<file path="src/rtl/controlador_esteira_if.sv">
// controlador_esteira_if: command, sensor and status bundle between fsm_mestre and the conveyor controller
interface controlador_esteira_if;
  logic cmd_mover_esteira, pausa, limpar_falha;
  logic sensor_enchimento, sensor_cq, sensor_final;
  logic motor_ligado, esteira_concluida, falha_timeout;
  logic [1:0] destino;
  modport master(
    output cmd_mover_esteira, pausa, limpar_falha, sensor_enchimento, sensor_cq, sensor_final,
    input motor_ligado, esteira_concluida, falha_timeout, destino
  );
  modport slave(
    input cmd_mover_esteira, pausa, limpar_falha, sensor_enchimento, sensor_cq, sensor_final,
    output motor_ligado, esteira_concluida, falha_timeout, destino
  );
endinterface

</file>
<file path="src/rtl/controlador_esteira.sv">
// controlador_esteira: belt motor control with debounced station sensors, movement timeout and pause
module controlador_esteira #(
  parameter int DEBOUNCE_CICLOS = 500000,
  parameter int TIMEOUT_CICLOS = 250000000
) (
  input logic clk,
  input logic reset,
  controlador_esteira_if.slave bus
);
  localparam int DW = $clog2(DEBOUNCE_CICLOS + 1);
  localparam int TW = $clog2(TIMEOUT_CICLOS);
  localparam logic [DW-1:0] D_LAST = DW'(DEBOUNCE_CICLOS - 1);
  localparam logic [TW-1:0] T_LAST = TW'(TIMEOUT_CICLOS - 1);
  typedef enum logic [2:0] {PARADO, MOVENDO, PAUSADO, CONCLUIDO, FALHA} state_t;
  state_t state_q, state_d;
  logic [1:0] destino_q, destino_d;
  logic [TW-1:0] tcnt_q, tcnt_d;
  logic [2:0] raw, deb_q, deb_d, prev_q, rise;
  logic [DW-1:0] dcnt_q [3];
  logic [DW-1:0] dcnt_d [3];
  logic hit, cmd, motor_q, concl_q, falha_q;
  assign raw = {bus.sensor_final, bus.sensor_cq, bus.sensor_enchimento};
  assign rise = deb_q & ~prev_q;
  assign hit = destino_q == 2'd0 ? rise[0] : destino_q == 2'd1 ? rise[1] : rise[2];
  assign cmd = bus.cmd_mover_esteira;
  assign bus.motor_ligado = motor_q;
  assign bus.esteira_concluida = concl_q;
  assign bus.falha_timeout = falha_q;
  assign bus.destino = destino_q;
  always_comb begin
    deb_d = deb_q;
    for (int k = 0; k < 3; k++) begin
      dcnt_d[k] = raw[k] == deb_q[k] ? '0 : dcnt_q[k] + DW'(1);
      if (raw[k] != deb_q[k] && dcnt_q[k] == D_LAST) begin
        deb_d[k] = ~deb_q[k];
        dcnt_d[k] = '0;
      end
    end
  end
  always_comb begin
    state_d = state_q;
    destino_d = destino_q;
    tcnt_d = tcnt_q;
    case (state_q)
      PARADO: begin
        state_d = cmd ? MOVENDO : PARADO;
        tcnt_d = cmd ? '0 : tcnt_q;
      end
      MOVENDO: begin
        state_d = hit ? CONCLUIDO : !cmd ? PARADO : tcnt_q == T_LAST ? FALHA : bus.pausa ? PAUSADO : MOVENDO;
        tcnt_d = state_d == MOVENDO ? tcnt_q + TW'(1) : tcnt_q;
      end
      PAUSADO: state_d = hit ? CONCLUIDO : !cmd ? PARADO : bus.pausa ? PAUSADO : MOVENDO;
      CONCLUIDO: begin
        state_d = cmd ? CONCLUIDO : PARADO;
        destino_d = cmd ? destino_q : destino_q == 2'd2 ? 2'd0 : destino_q + 2'd1;
      end
      FALHA: state_d = bus.limpar_falha && !cmd ? PARADO : FALHA;
      default: state_d = PARADO;
    endcase
  end
  always_ff @(posedge clk) begin
    if (reset) begin
      state_q <= PARADO;
      destino_q <= '0;
      tcnt_q <= '0;
      deb_q <= '0;
      prev_q <= '0;
      dcnt_q <= '{default: '0};
      motor_q <= 1'b0;
      concl_q <= 1'b0;
      falha_q <= 1'b0;
    end else begin
      state_q <= state_d;
      destino_q <= destino_d;
      tcnt_q <= tcnt_d;
      deb_q <= deb_d;
      prev_q <= deb_q;
      dcnt_q <= dcnt_d;
      motor_q <= state_d == MOVENDO;
      concl_q <= state_d == CONCLUIDO;
      falha_q <= state_d == FALHA;
    end
  end
endmodule

</file>
<file path="src/flat_wrapper.sv">
// flat-port wrapper written by rule: the top's interface ports become plain ports
module controlador_esteira_flat 
#(
  parameter int DEBOUNCE_CICLOS = 500000,
  parameter int TIMEOUT_CICLOS = 250000000
)
  (clk, reset, bus_cmd_mover_esteira, bus_pausa, bus_limpar_falha, bus_sensor_enchimento, bus_sensor_cq, bus_sensor_final, bus_motor_ligado, bus_esteira_concluida, bus_falha_timeout, bus_destino);
  controlador_esteira_if bus_i ();
  input logic clk;
  input logic reset;
  input wire logic [$bits(bus_i.cmd_mover_esteira)-1:0] bus_cmd_mover_esteira;
  input wire logic [$bits(bus_i.pausa)-1:0] bus_pausa;
  input wire logic [$bits(bus_i.limpar_falha)-1:0] bus_limpar_falha;
  input wire logic [$bits(bus_i.sensor_enchimento)-1:0] bus_sensor_enchimento;
  input wire logic [$bits(bus_i.sensor_cq)-1:0] bus_sensor_cq;
  input wire logic [$bits(bus_i.sensor_final)-1:0] bus_sensor_final;
  output wire logic [$bits(bus_i.motor_ligado)-1:0] bus_motor_ligado;
  output wire logic [$bits(bus_i.esteira_concluida)-1:0] bus_esteira_concluida;
  output wire logic [$bits(bus_i.falha_timeout)-1:0] bus_falha_timeout;
  output wire logic [$bits(bus_i.destino)-1:0] bus_destino;
  assign bus_i.cmd_mover_esteira = bus_cmd_mover_esteira;
  assign bus_i.pausa = bus_pausa;
  assign bus_i.limpar_falha = bus_limpar_falha;
  assign bus_i.sensor_enchimento = bus_sensor_enchimento;
  assign bus_i.sensor_cq = bus_sensor_cq;
  assign bus_i.sensor_final = bus_sensor_final;
  assign bus_motor_ligado = bus_i.motor_ligado;
  assign bus_esteira_concluida = bus_i.esteira_concluida;
  assign bus_falha_timeout = bus_i.falha_timeout;
  assign bus_destino = bus_i.destino;
  controlador_esteira #(.DEBOUNCE_CICLOS(DEBOUNCE_CICLOS), .TIMEOUT_CICLOS(TIMEOUT_CICLOS)) u_core (.clk(clk), .reset(reset), .bus(bus_i));
endmodule
</file>
<file path="config.mk">
export PLATFORM = ihp-sg13g2
export DESIGN_NAME = controlador_esteira_flat
export DESIGN_NICKNAME = d
export VERILOG_FILES = /design/src/rtl/controlador_esteira_if.sv /design/src/rtl/controlador_esteira.sv /design/src/flat_wrapper.sv
export SDC_FILE = /design/constraint.sdc
export NUM_CORES = 1
export LEC_CHECK = 0
export BUFFER_PORTS_ARGS = -buffer_cell sg13g2_buf_2
export CORE_UTILIZATION = 40
export CTS_CLUSTER_SIZE = 5
export DETAILED_ROUTE_END_ITERATION = 8
export HOLD_SLACK_MARGIN = 0.06
export PLACE_DENSITY = 0.65
export SETUP_SLACK_MARGIN = 0.15
export SYNTH_ARGS = -nofsm -noshare
export SYNTH_HDL_FRONTEND = slang
export SYNTH_SLANG_ARGS = --single-unit
</file>
<file path="constraint.sdc">
create_clock -name clk -period 1.5 [get_ports clk]
set_input_delay 0.3 -clock clk [delete_from_list [all_inputs] [get_ports clk]]
set_output_delay 0.3 -clock clk [all_outputs]
set_load 0.03 [all_outputs]
</file>
==> impl_metrics.csv, run 1 <==
group,metric,value,unit
drt,drt-wirelength-per-cell,19.7,µm
sta,setup_repair_after_global_routing_missed_its_margin,"yes",
die,initial_utilization,0.405,
die,ports_placed_on_the_boundary,13,
synth,synth_top_cells_by_area,"sg13g2_dfrbpq_1 51%, sg13g2_nor2_1 6.6%, sg13g2_xnor2_1 5.6%, sg13g2_xor2_1 4.0%, sg13g2_a21oi_1 3.3%",
power_and_ir_drop,clkPwrFrac,0.391,
synth,synth_largest_area_cell,"sg13g2_dfrbpq_1",
die,die_height,188,µm
critical_path,cp-end-kind,"register",
sta,min_period_over_period,0.920,
cts,root_buffer,"sg13g2_buf_8",
power_and_ir_drop,seq_power_share,0.576,
drt,drt_wl_total,14300,µm
layout,design_area,11500,µm²
place,dpl.hpwl,10300,µm
cts,cts_tree,"done",
place,place_congestion,0.450,
synth,post_synthesis_sequential_area_ratio,0.513,
synth,synth_most_common_cell,"sg13g2_dfrbpq_1",
sta,worst_case_headroom_to_the_max_slew_limit,0.863,
power_and_ir_drop,total_switching_power,921,µW
die,rows,40,
grt,vias_in_the_first_global_route,3976,
layout,insertedDiodeCount,0,
drt,metal4RoutedLength,307,µm
grt,grt_overflow_total,0,
synth,top_cells_by_count_synth,"98 x sg13g2_dfrbpq_1, 85 x sg13g2_nor2_1, 36 x sg13g2_xnor2_1",
cts,cts_max_path_buffers,2,
critical_path,timing.critical_path.from_type,"register",
critical_path,crit_path_top_delay_cell,"sg13g2_dfrbpq_1",
critical_path,worst_path_largest_cell_delay,0.21,ns
critical_path,worst_reg2reg_endpoint,"u_core.state_q[1]$_SDFF_PP0_",
critical_path,worst_setup_path_startpoint,"u_core.tcnt_q[6]$_SDFFE_PP0P_",
critical_path,crit_chain,"nand4_1 -> nor2_2 -> nand4_1 -> buf_2 -> or2_1 -> a221oi_1 -> buf_2 -> nor2_1",
synth,syn-mean-instance-area,16.9,µm²
cts,cts_made_buffers,17,
outcome,run_status,"finished with violations",
min_path,holdPathStages,2,
layout,final_nets,722,
critical_path,worst_path_dominant_cell_family,"simple AND/OR/NAND/NOR gates",
critical_path,r2r_setup_slack,0.12,ns
grt,grt_pass1_wl,23000,µm
place,pre_cts_ws,-0.00473,ns
die,design.die.area,35300,µm²
synth,postSynthRegisterBits,98,
synth,ys_types,30,
cts,clock_sink_count,98,
layout,syn_to_final_growth,23.0,%
grt,grt_max_degree,17,
drt,dr.pass1.iters,4,
place,postPlaceCellArea,10100,µm²
sta,tns,0,ns
power_and_ir_drop,ir_drop,4990,µV
drt,first_iter_violations,214,
power_and_ir_drop,cellLeakagePower,779,nW
sta,layout_min_cycle_time,1.38,ns
power_and_ir_drop,power.share.switching,0.149,
drt,drc,0,
min_path,timing.hold.worst.start,"reset",
synth,yosysTopAreaCellShare,0.513,
cts,clk_latency,0.30,ns
power_and_ir_drop,power.combinational.fraction,0.033,
drt,drt-metal2-wl,8550,µm
place,place.port_buffers,12,
drt,ant_nets,0,
critical_path,crit_path_max_fanout,4,
power_and_ir_drop,p_int,5.27,mW
critical_path,rr_startpoint,"u_core.tcnt_q[6]$_SDFFE_PP0P_",
die,placeableCoreArea,23100,µm²
place,post-place-cells,661,
synth,syn-instance-count,555,
die,well_tap_count,0,
outcome,failed_checks,"fanout limit",
sta,max_freq,725,MHz
drt,metal3_length,5450,µm
drt,drt-vias-per-instance,5.61,
cts,hold_buf_cts,0,
die,chipWidth,188,µm
min_path,hold_path_end,"u_core.prev_q[2]$_SDFF_PP0_",
synth,post_synth_instance_area,9360,µm²
min_path,hp-class,"primary input to register",
synth,ys.warnings.count,1,
power_and_ir_drop,power.density_cell_area,538,nW/µm²
layout,layout-drive-gt1-share,0.128,
run,drv.max_cap_violation_count,0,
layout,fill_cells,1325,
sta,final-hold-violation-count,0,
sta,finalSetupViolCount,0,
critical_path,timing_worst_setup_path_type,"register to register",
sta,fanout_violations,1,
cts,cts_htree_levels,4,
critical_path,critPathRequiredTime,1.67,ns
cts,cts.clk_slew.worst_paths,0.03,ns
drt,vias,4075,
grt,grt_usage,0.0545,
sta,clock_skew,0.00637,ns
sta,report.final.slew_viol_count,0,
critical_path,critical_path_arrival,1.55,ns
critical_path,crit_path_buffers_inverters,2,
grt,antenna_found_initial,0,
critical_path,reg2reg_depth,8,
sta,max_slew.worst_pin.slew,0.343,ns
sta,worst_slack,0.121,ns
layout,final_cell_count_no_fill,726,
synth,synth-main-ff-cell,"sg13g2_dfrbpq_1",
logic make-up (layout without fill, tap and decap cells):
logic type	after synthesis	count (layout)	synth area share
AOI/OAI and AO/OA	64	64	0.0634
buffers and inverters	53	127	0.0527
xor gates and xnor gates	62	62	0.0962
other	1	98	0.000776
DFF	98	98	0.513
and+or+nand+nor	277	277	0.274
metrics by stage:
step	total power [mW]	util	hold WS (ns)
finish	6.19	0.499	0.190
global route	6.37	0.499	0.177
CTS	6.20	0.480	0.183
detailed placement	3.74	0.436	0.303
global placement	3.74	0.436	0.292
floorplan	3.71	-	0.273
sequential cells by signal (all words and copies together) (netlist names):
name,flops
u_core.bus.destino,2
u_core.prev_q,3
u_core.bus.esteira_concluida,1
u_core.dcnt_q,57
u_core.state_q,2
u_core.bus.falha_timeout,1
u_core.tcnt_q,28
u_core.deb_q,3
u_core.bus.motor_ligado,1
power by group through the flow:
stage / registers (mW) / logic (mW) / clock network (mW)
floorplan: 3.59 / 0.119 / 0
finish: 3.56 / 0.207 / 2.42
global placement: 3.59 / 0.145 / 0
CTS: 3.56 / 0.165 / 2.47
global route: 3.56 / 0.228 / 2.58
detailed placement: 3.59 / 0.150 / 0
worst max-delay path by stage:
stage                                           endpoint  slack, ns  depth (start not counted)
final                       u_core.state_q[1]$_SDFF_PP0_       0.12                          8
after global routing        u_core.state_q[1]$_SDFF_PP0_       0.02                          8
after CTS                 u_core.tcnt_q[11]$_SDFFE_PP0P_       0.13                          9
after detailed placement  u_core.tcnt_q[13]$_SDFFE_PP0P_     -0.005                          8
after global placement     u_core.tcnt_q[4]$_SDFFE_PP0P_       0.06                          8
after floorplan           u_core.tcnt_q[20]$_SDFFE_PP0P_       0.17                          8
cell type report:
class | instances | area (µm²) | area share
clock buffers | 17 | 749 | 0.0651
clock inverters | 14 | 76.2 | 0.00662
inverters | 19 | 105 | 0.00915
multi-input cells | 403 | 4230 | 0.368
flip-flops and latches | 98 | 4820 | 0.419
tie cells | 98 | 711 | 0.0618
repair buffers | 77 | 811 | 0.0705
cells in the final DEF, fill, tap and decap left out, types with 8 or more instances in the layout:
| cell type | count |
|---|---|
| sg13g2_inv_1 | 32 |
| sg13g2_nor4_1 | 8 |
| sg13g2_o21ai_1 | 26 |
| sg13g2_buf_2 | 23 |
| sg13g2_nand3_1 | 29 |
| sg13g2_xor2_1 | 26 |
| sg13g2_dfrbpq_1 | 87 |
| sg13g2_buf_16 | 19 |
| sg13g2_buf_1 | 44 |
| sg13g2_a21oi_1 | 26 |
| sg13g2_a21oi_2 | 8 |
| sg13g2_and2_1 | 14 |
| sg13g2_nor2_1 | 84 |
| sg13g2_and4_1 | 9 |
| sg13g2_dfrbpq_2 | 11 |
| sg13g2_nand4_1 | 23 |
| sg13g2_tiehi | 98 |
| sg13g2_or3_1 | 15 |
| sg13g2_nand2_1 | 31 |
| sg13g2_nor3_1 | 10 |
| sg13g2_xnor2_1 | 36 |
what timing repair did:
| action | CTS | global route |
|---|---|---|
| resized for setup | 18 | 45 |
| hold endpoints to repair | 0 | 0 |
| setup endpoints to repair | 44 | 78 |
| setup buffers | 13 | 21 |
| pin swaps | 10 | 30 |
| cloned | 0 | 0 |
routing by layer:
layer / up-vias / GRT usage / part of all wire
Metal1: 2214 / - / -
Metal2: 1795 / 0.148 / 0.60
Metal3: 66 / 0.0782 / 0.38
Metal4: 0 / 0 / 0.021
Metal5: - / 0 / 0
No activity file was read; power rests on OpenSTA's default activity.
==> inputs of run 2 (changes only) <==
--- a/config.mk
+++ b/config.mk
@@ -5,11 +5,11 @@
 export SDC_FILE = /design/constraint.sdc
 export NUM_CORES = 1
 export LEC_CHECK = 0
+export ABC_AREA = 1
 export BUFFER_PORTS_ARGS = -buffer_cell sg13g2_buf_2
 export CORE_UTILIZATION = 40
 export CTS_CLUSTER_SIZE = 5
 export DETAILED_ROUTE_END_ITERATION = 8
-export HOLD_SLACK_MARGIN = 0.06
 export PLACE_DENSITY = 0.65
 export SETUP_SLACK_MARGIN = 0.15
 export SYNTH_ARGS = -nofsm -noshare
==> run 2 against run 1 <==
The flow finishes with violations (fanout limit, setup timing). Synthesized area is 8.2% lower. Cell count increased by 27%. Clock skew is 0.0024 ns higher. Sequential cell count unchanged. Global-route usage grew 1.1 points. Largest cell class unchanged. Critical path depth is 8 higher. Design area is 13% higher. Via count grew 14%. Combinational power is 2% higher. Fmax fell by 15%.
==> impl_metrics.csv, run 2 <==
group,metric,value,unit
cts,cts_made_buffers,17,
layout,largest_register_ff_count,57,
layout,insertedDiodeCount,0,
layout,layout-drive-gt1-share,0.293,
synth,postSynthRegisterBits,98,
die,chipWidth,182,µm
synth,top_cells_by_count_synth,"116 x sg13g2_nor2_1, 98 x sg13g2_dfrbpq_1, 86 x sg13g2_inv_1",
power_and_ir_drop,cellLeakagePower,579,nW
drt,drc,0,
sta,fanout_violations,1,
drt,vias,4654,
critical_path,crit_chain,"nand2_2 -> nor2b_2 -> nand4_1 -> nor2_2 -> buf_1 -> buf_1 -> nand3_1 -> nand2_2 -> buf_1 -> buf_1 -> buf_1 -> buf_2 -> buf_8 -> nor2_2 -> a22oi_1 -> nor2_1",
sta,layout_min_cycle_time,1.63,ns
critical_path,timing.critical_path.from_type,"register",
sta,worst_case_headroom_to_the_max_slew_limit,0.899,
die,rows,38,
outcome,run_status,"finished with violations",
outcome,failed_checks,"fanout limit, setup timing",
layout,syn_to_final_growth,51.1,%
sta,worst_slack,-0.127,ns
grt,grt_usage,0.0652,
layout,registers.top_by_ff_count,"u_core.dcnt_q",
sta,final-hold-violation-count,0,
layout,top_regs,"u_core.dcnt_q x57, u_core.tcnt_q x28",
drt,drt-wirelength-per-cell,18.4,µm
cts,cts.clk_slew.worst_paths,0.03,ns
grt,grt_max_degree,17,
sta,timing.hold.ws,0.149,ns
power_and_ir_drop,ir_drop,10600,µV
layout,leading_cell_type_in_the_layout_fill_and_taps_excluded,"sg13g2_buf_1",
synth,post_synthesis_sequential_area_ratio,0.559,
cts,root_buffer,"sg13g2_buf_8",
synth,yosysTopAreaCellShare,0.559,
drt,ant_nets,0,
critical_path,worst_path_largest_cell_delay,0.19,ns
power_and_ir_drop,power.density_cell_area,479,nW/µm²
drt,drt_wl_total,17000,µm
die,initial_utilization,0.410,
die,placeableCoreArea,21000,µm²
critical_path,crit_path_top_delay_cell,"sg13g2_dfrbpq_2",
die,design.die.area,32900,µm²
layout,layout_common_cells,"172 x sg13g2_buf_1, 98 x sg13g2_tiehi, 88 x sg13g2_dfrbpq_1",
synth,synth_top_cells_by_area,"sg13g2_dfrbpq_1 56%, sg13g2_nor2_1 9.8%, sg13g2_nor3_1 7.7%, sg13g2_inv_1 5.5%, sg13g2_nand2_1 4.4%",
synth,ys.warnings.count,1,
run,drv.max_cap_violation_count,0,
sta,clock_skew,0.00873,ns
place,place.port_buffers,12,
grt,grt_overflow_total,0,
critical_path,crit_path_buffers_inverters,7,
layout,fill_cells,1068,
drt,first_iter_violations,275,
critical_path,cp-end-kind,"register",
cts,cts_htree_levels,4,
sta,max_freq,615,MHz
sta,report.final.slew_viol_count,0,
synth,synth_largest_area_cell,"sg13g2_dfrbpq_1",
min_path,hp-class,"primary input to register",
critical_path,worst_path_dominant_cell_family,"simple AND/OR/NAND/NOR gates",
synth,syn-instance-count,563,
cts,cts_max_path_buffers,2,
layout,final_nets,918,
die,ports_placed_on_the_boundary,13,
synth,syn-mean-instance-area,15.2,µm²
sta,setup_repair_after_global_routing_missed_its_margin,"yes",
die,well_tap_count,0,
critical_path,critPathRequiredTime,1.68,ns
place,dpl.hpwl,9410,µm
drt,dr.pass1.iters,5,
grt,antenna_found_initial,0,
synth,ys_types,30,
cts,clk_latency,0.30,ns
critical_path,crit_path_max_fanout,3,
synth,synth_most_common_cell,"sg13g2_nor2_1",
critical_path,critical_path.most_common_cell,"sg13g2_buf_1",
drt,drt-vias-per-instance,5.05,
place,pre_cts_ws,-0.0281,ns
critical_path,critical_path_arrival,1.80,ns
synth,synth-main-ff-cell,"sg13g2_dfrbpq_1",
place,place_congestion,0.464,
grt,vias_in_the_first_global_route,4458,
grt,grt_pass1_wl,25600,µm
die,die_height,182,µm
cts,cts_tree,"done",
cts,clock_sink_count,98,
sta,min_period_over_period,1.08,
critical_path,timing_worst_setup_path_type,"register to register",
sta,max_slew.worst_pin.slew,0.253,ns
synth,post_synth_instance_area,8590,µm²
sta,finalSetupViolCount,47,
-- run 2: cell count changes after synthesis, sizes merged, moves of 11 or more --
cell | before | now
and2 | 14 | 3
buf | 34 | 7
xor2 | 26 | 3
a21oi | 34 | 17
nand2 | 32 | 54
xnor2 | 36 | 0
nor2b | 6 | 17
or3 | 15 | 0
nor3 | 17 | 83
inv | 19 | 87
nor2 | 86 | 118
-- run 2: final timing paths --
| check | start | to | slack (ns) | cells after the start |
|---|---|---|---|---|
| min reg2reg | u_core.deb_q[1]$_SDFFE_PP0P_ | u_core.prev_q[1]$_SDFF_PP0_ | 0.28 | 2 |
| max | u_core.tcnt_q[1]$_SDFFE_PP0P_ | u_core.tcnt_q[18]$_SDFFE_PP0P_ | -0.13 | 16 |
| max reg2reg | u_core.tcnt_q[1]$_SDFFE_PP0P_ | u_core.tcnt_q[18]$_SDFFE_PP0P_ | -0.13 | 16 |
| min | bus_limpar_falha | u_core.bus.falha_timeout$_SDFF_PP0_ | 0.15 | 2 |
-- run 2: kinds of logic after synthesis --
group	count (synthesis)	synth area share
other	1	0.000845
buffers and inverters	94	0.0615
AND/OR/NAND/NOR	329	0.332
XOR/XNOR	3	0.00507
flip-flops	98	0.559
AO/OA/AOI/OAI	38	0.0414
-- run 2: what timing repair did --
action	4_1_cts	5_1_grt
resized for setup	59	165
cloned	0	0
setup endpoints to repair	53	86
hold buffers	0	0
pin swaps	38	65
setup buffers	138	48
-- run 2: worst register-to-register path, stage delays in order, from the launching register on --
cell and delay [ns]:
sg13g2_dfrbpq_2 0.19, sg13g2_nand2_2 0.07, sg13g2_nor2b_2 0.07, sg13g2_nand4_1 0.16, sg13g2_nor2_2 0.11, sg13g2_buf_1 0.10
sg13g2_buf_1 0.08, sg13g2_nand3_1 0.14, sg13g2_nand2_2 0.07, sg13g2_buf_1 0.07, sg13g2_buf_1 0.07, sg13g2_buf_1 0.07
sg13g2_buf_2 0.08, sg13g2_buf_8 0.07, sg13g2_nor2_2 0.03, sg13g2_a22oi_1 0.10, sg13g2_nor2_1 0.05
-- run 2: cell type report --
class,count,area [µm²],share of cell area
Sequential cell,98,4820,0.371
Multi-Input combinational cell,370,3920,0.302
Timing Repair Buffer,238,2140,0.165
Clock buffer,17,749,0.0577
Tie cell,98,711,0.0548
Inverter,87,557,0.0429
Clock inverter,14,76.2,0.00587
-- run 2: power by group --
| part | total [mW] | switching [mW] | internal, mW |
|---|---|---|---|
| combinational | 0.211 | 0.126 | 0.0849 |
| clock | 2.44 | 0.820 | 1.62 |
| sequential | 3.56 | 0.00439 | 3.56 |
-- run 2: through the flow --
step | cell area [µm²] | std cells | utilization | power (mW) | setup TNS, ns
floorplan | 9350 | 660 | - | 3.67 | 0
global route | 13000 | 922 | 0.619 | 6.40 | -8.46
CTS | 11800 | 874 | 0.565 | 6.20 | 0
detailed placement | 9730 | 705 | 0.464 | 3.72 | -0.0976
global placement | 9730 | 705 | 0.464 | 3.72 | 0
finish | 13000 | 922 | 0.619 | 6.21 | -2.18
-- run 2: layer usage --
metal   track usage  vias up  wire, µm
Metal2        0.181     2011     10200
Metal4      0.00137        0       746
Metal5            0        -         0
Metal3       0.0899      127      6010
Metal1            -     2516         -
==> inputs of run 3 (changes only) <==
--- a/config.mk
+++ b/config.mk
@@ -10,7 +10,7 @@
 export CORE_UTILIZATION = 40
 export CTS_CLUSTER_SIZE = 5
 export DETAILED_ROUTE_END_ITERATION = 8
-export PLACE_DENSITY = 0.65
+export PLACE_DENSITY = 0.67
 export SETUP_SLACK_MARGIN = 0.15
 export SYNTH_ARGS = -nofsm -noshare
 export SYNTH_HDL_FRONTEND = slang
==> constraint.sdc (replaced) <==
create_clock -name clk -period 1.4 [get_ports clk]
set_input_delay 0.28 -clock clk [delete_from_list [all_inputs] [get_ports clk]]
set_output_delay 0.28 -clock clk [all_outputs]
set_load 0.03 [all_outputs]
==> run 3 against run 2 <==
The run still ends with fanout limit, setup timing unresolved. Hold slack lost 0.019 ns. Highest routed layer unchanged. Global-route usage shrank 0.15 points. Cell count shrank 4.9%. Utilization shrank 1.6 points. Critical path type unchanged. Setup slack lost 0.028 ns. Register-to-register slack lost 0.03 ns. Non-clock buffer count shrank 45.
==> impl_metrics.csv, run 3 (same netlist as run 2, synthesis figures left out) <==
group,metric,value,unit
sta,min_period_over_period,1.11,
run,drv.max_cap_violation_count,0,
grt,grt_max_degree,17,
critical_path,crit_chain,"nand3_1 -> buf_1 -> nor3_2 -> nand4_1 -> nor3_2 -> nand4_1 -> nor3_2 -> buf_2 -> nand2_2 -> nor2b_2 -> buf_1 -> nor3_2",
cts,clk_latency,0.30,ns
critical_path,crit_path_max_fanout,3,
place,place.port_buffers,12,
critical_path,crit_path_buffers_inverters,3,
grt,vias_in_the_first_global_route,4334,
critical_path,crit_path_top_delay_cell,"sg13g2_nand4_1",
layout,top_regs,"u_core.dcnt_q x57, u_core.tcnt_q x28",
power_and_ir_drop,cellLeakagePower,594,nW
die,well_tap_count,0,
place,post-place-cells,730,
layout,fill_cells,1102,
layout,final_core_util,0.603,
sta,setup_repair_after_global_routing_missed_its_margin,"yes",
die,placeableCoreArea,21000,µm²
layout,insertedDiodeCount,0,
layout,layout_common_cells,"130 x sg13g2_buf_1, 98 x sg13g2_tiehi, 87 x sg13g2_dfrbpq_1",
critical_path,worst_path_dominant_cell_family,"simple AND/OR/NAND/NOR gates",
die,rows,38,
sta,max_slew.worst_pin.slew,0.269,ns
cts,cts_tree,"done",
cts,cts_max_path_buffers,2,
cts,cts.clk_slew.worst_paths,0.03,ns
critical_path,critical_path.most_common_cell,"sg13g2_nor3_2",
layout,largest_register_ff_count,57,
cts,root_buffer,"sg13g2_buf_8",
sta,tns,-3.58,ns
critical_path,timing_worst_setup_path_type,"register to register",
sta,max_freq,643,MHz
outcome,failed_checks,"fanout limit, setup timing",
critical_path,critPathRequiredTime,1.58,ns
layout,registers.top_by_ff_count,"u_core.dcnt_q",
drt,dr.pass1.iters,5,
sta,finalSetupViolCount,47,
min_path,hp-class,"primary input to register",
drt,drt-wirelength-per-cell,18.6,µm
sta,worst_slack,-0.155,ns
layout,design_area,12600,µm²
grt,grt_usage,0.0637,
grt,grt_overflow_total,0,
die,design.die.area,32900,µm²
die,initial_utilization,0.410,
critical_path,worst_path_largest_cell_delay,0.19,ns
layout,final_nets,873,
sta,timing.hold.ws,0.130,ns
sta,clock_skew,0.00465,ns
critical_path,cp-end-kind,"register",
place,postPlaceCellArea,10100,µm²
die,die_height,182,µm
drt,drt_wl_total,16400,µm
drt,ant_nets,0,
grt,antenna_found_initial,0,
sta,fanout_violations,1,
sta,final-hold-violation-count,0,
critical_path,critical_path_arrival,1.74,ns
place,dpl.hpwl,9930,µm
grt,grt_pass1_wl,24900,µm
cts,clock_sink_count,98,
power_and_ir_drop,power.density_cell_area,526,nW/µm²
drt,drc,0,
layout,syn_to_final_growth,47.2,%
sta,layout_min_cycle_time,1.55,ns
cts,cts_made_buffers,17,
sta,report.final.slew_viol_count,0,
place,place_congestion,0.456,
die,ports_placed_on_the_boundary,13,
drt,vias,4511,
layout,final_cell_count_no_fill,877,
place,pre_cts_ws,-0.0725,ns
die,chipWidth,182,µm
power_and_ir_drop,ir_drop,8480,µV
cts,cts_htree_levels,4,
critical_path,timing.critical_path.from_type,"register",
power_and_ir_drop,finalPower,6.64,mW
drt,drt-vias-per-instance,5.14,
sta,worst_case_headroom_to_the_max_slew_limit,0.893,
layout,leading_cell_type_in_the_layout_fill_and_taps_excluded,"sg13g2_buf_1",
outcome,run_status,"finished with violations",
drt,first_iter_violations,247,
layout,layout-drive-gt1-share,0.312,
run 3: cell types whose count changed in the layout (fill, tap and decap cells not counted), moves of 4 or more:
cell	change
sg13g2_nand2_2	+6
sg13g2_nor2_2	-6
sg13g2_nor3_1	-6
sg13g2_nor3_2	+6
sg13g2_buf_1	-42
sg13g2_nand2_1	-6
sg13g2_inv_1	+4
sg13g2_nor2_1	+6
run 3: final cells by class:
class | count | area (µm²) | area share
inverter | 87 | 526 | 0.0416
multi-input combinational | 370 | 3980 | 0.315
clock buffer | 17 | 749 | 0.0593
clock inverter | 14 | 76.2 | 0.00603
timing repair buffer | 193 | 1770 | 0.140
sequential | 98 | 4820 | 0.381
tie | 98 | 711 | 0.0563
run 3: routing by layer:
metal   wire (µm)  global-route usage  vias to the layer above
Metal4        698             0.00178                        0
Metal5          0                   0                        -
Metal1          -                   -                     2436
Metal3       5770              0.0878                      137
Metal2       9880               0.176                     1938
run 3: what timing repair did:
action / 4_1_cts / 5_1_grt
setup buffers: 79 / 37
gates resized for setup: 81 / 111
pin swaps: 37 / 36
hold buffers: 0 / 0
endpoints found under the setup margin: 63 / 91
run 3: final timing paths:
| check | depth (start not counted) | endpoint | slack (ns) | startpoint |
|---|---|---|---|---|
| worst min register to register | 2 | u_core.prev_q[1]$_SDFF_PP0_ | 0.29 | u_core.deb_q[1]$_SDFFE_PP0P_ |
| worst max register to register | 12 | u_core.dcnt_q[16]$_SDFF_PP0_ | -0.15 | u_core.dcnt_q[0]$_SDFF_PP0_ |
| worst max-delay path | 12 | u_core.dcnt_q[16]$_SDFF_PP0_ | -0.15 | u_core.dcnt_q[0]$_SDFF_PP0_ |
| worst min-delay path | 2 | u_core.bus.falha_timeout$_SDFF_PP0_ | 0.13 | bus_limpar_falha |
run 3: report_power, final:
group / switching, mW / internal, mW / total (mW)
combinational: 0.137 / 0.0987 / 0.236
clock: 0.852 / 1.74 / 2.59
sequential: 0.00466 / 3.81 / 3.81
total: 0.994 / 5.65 / 6.64
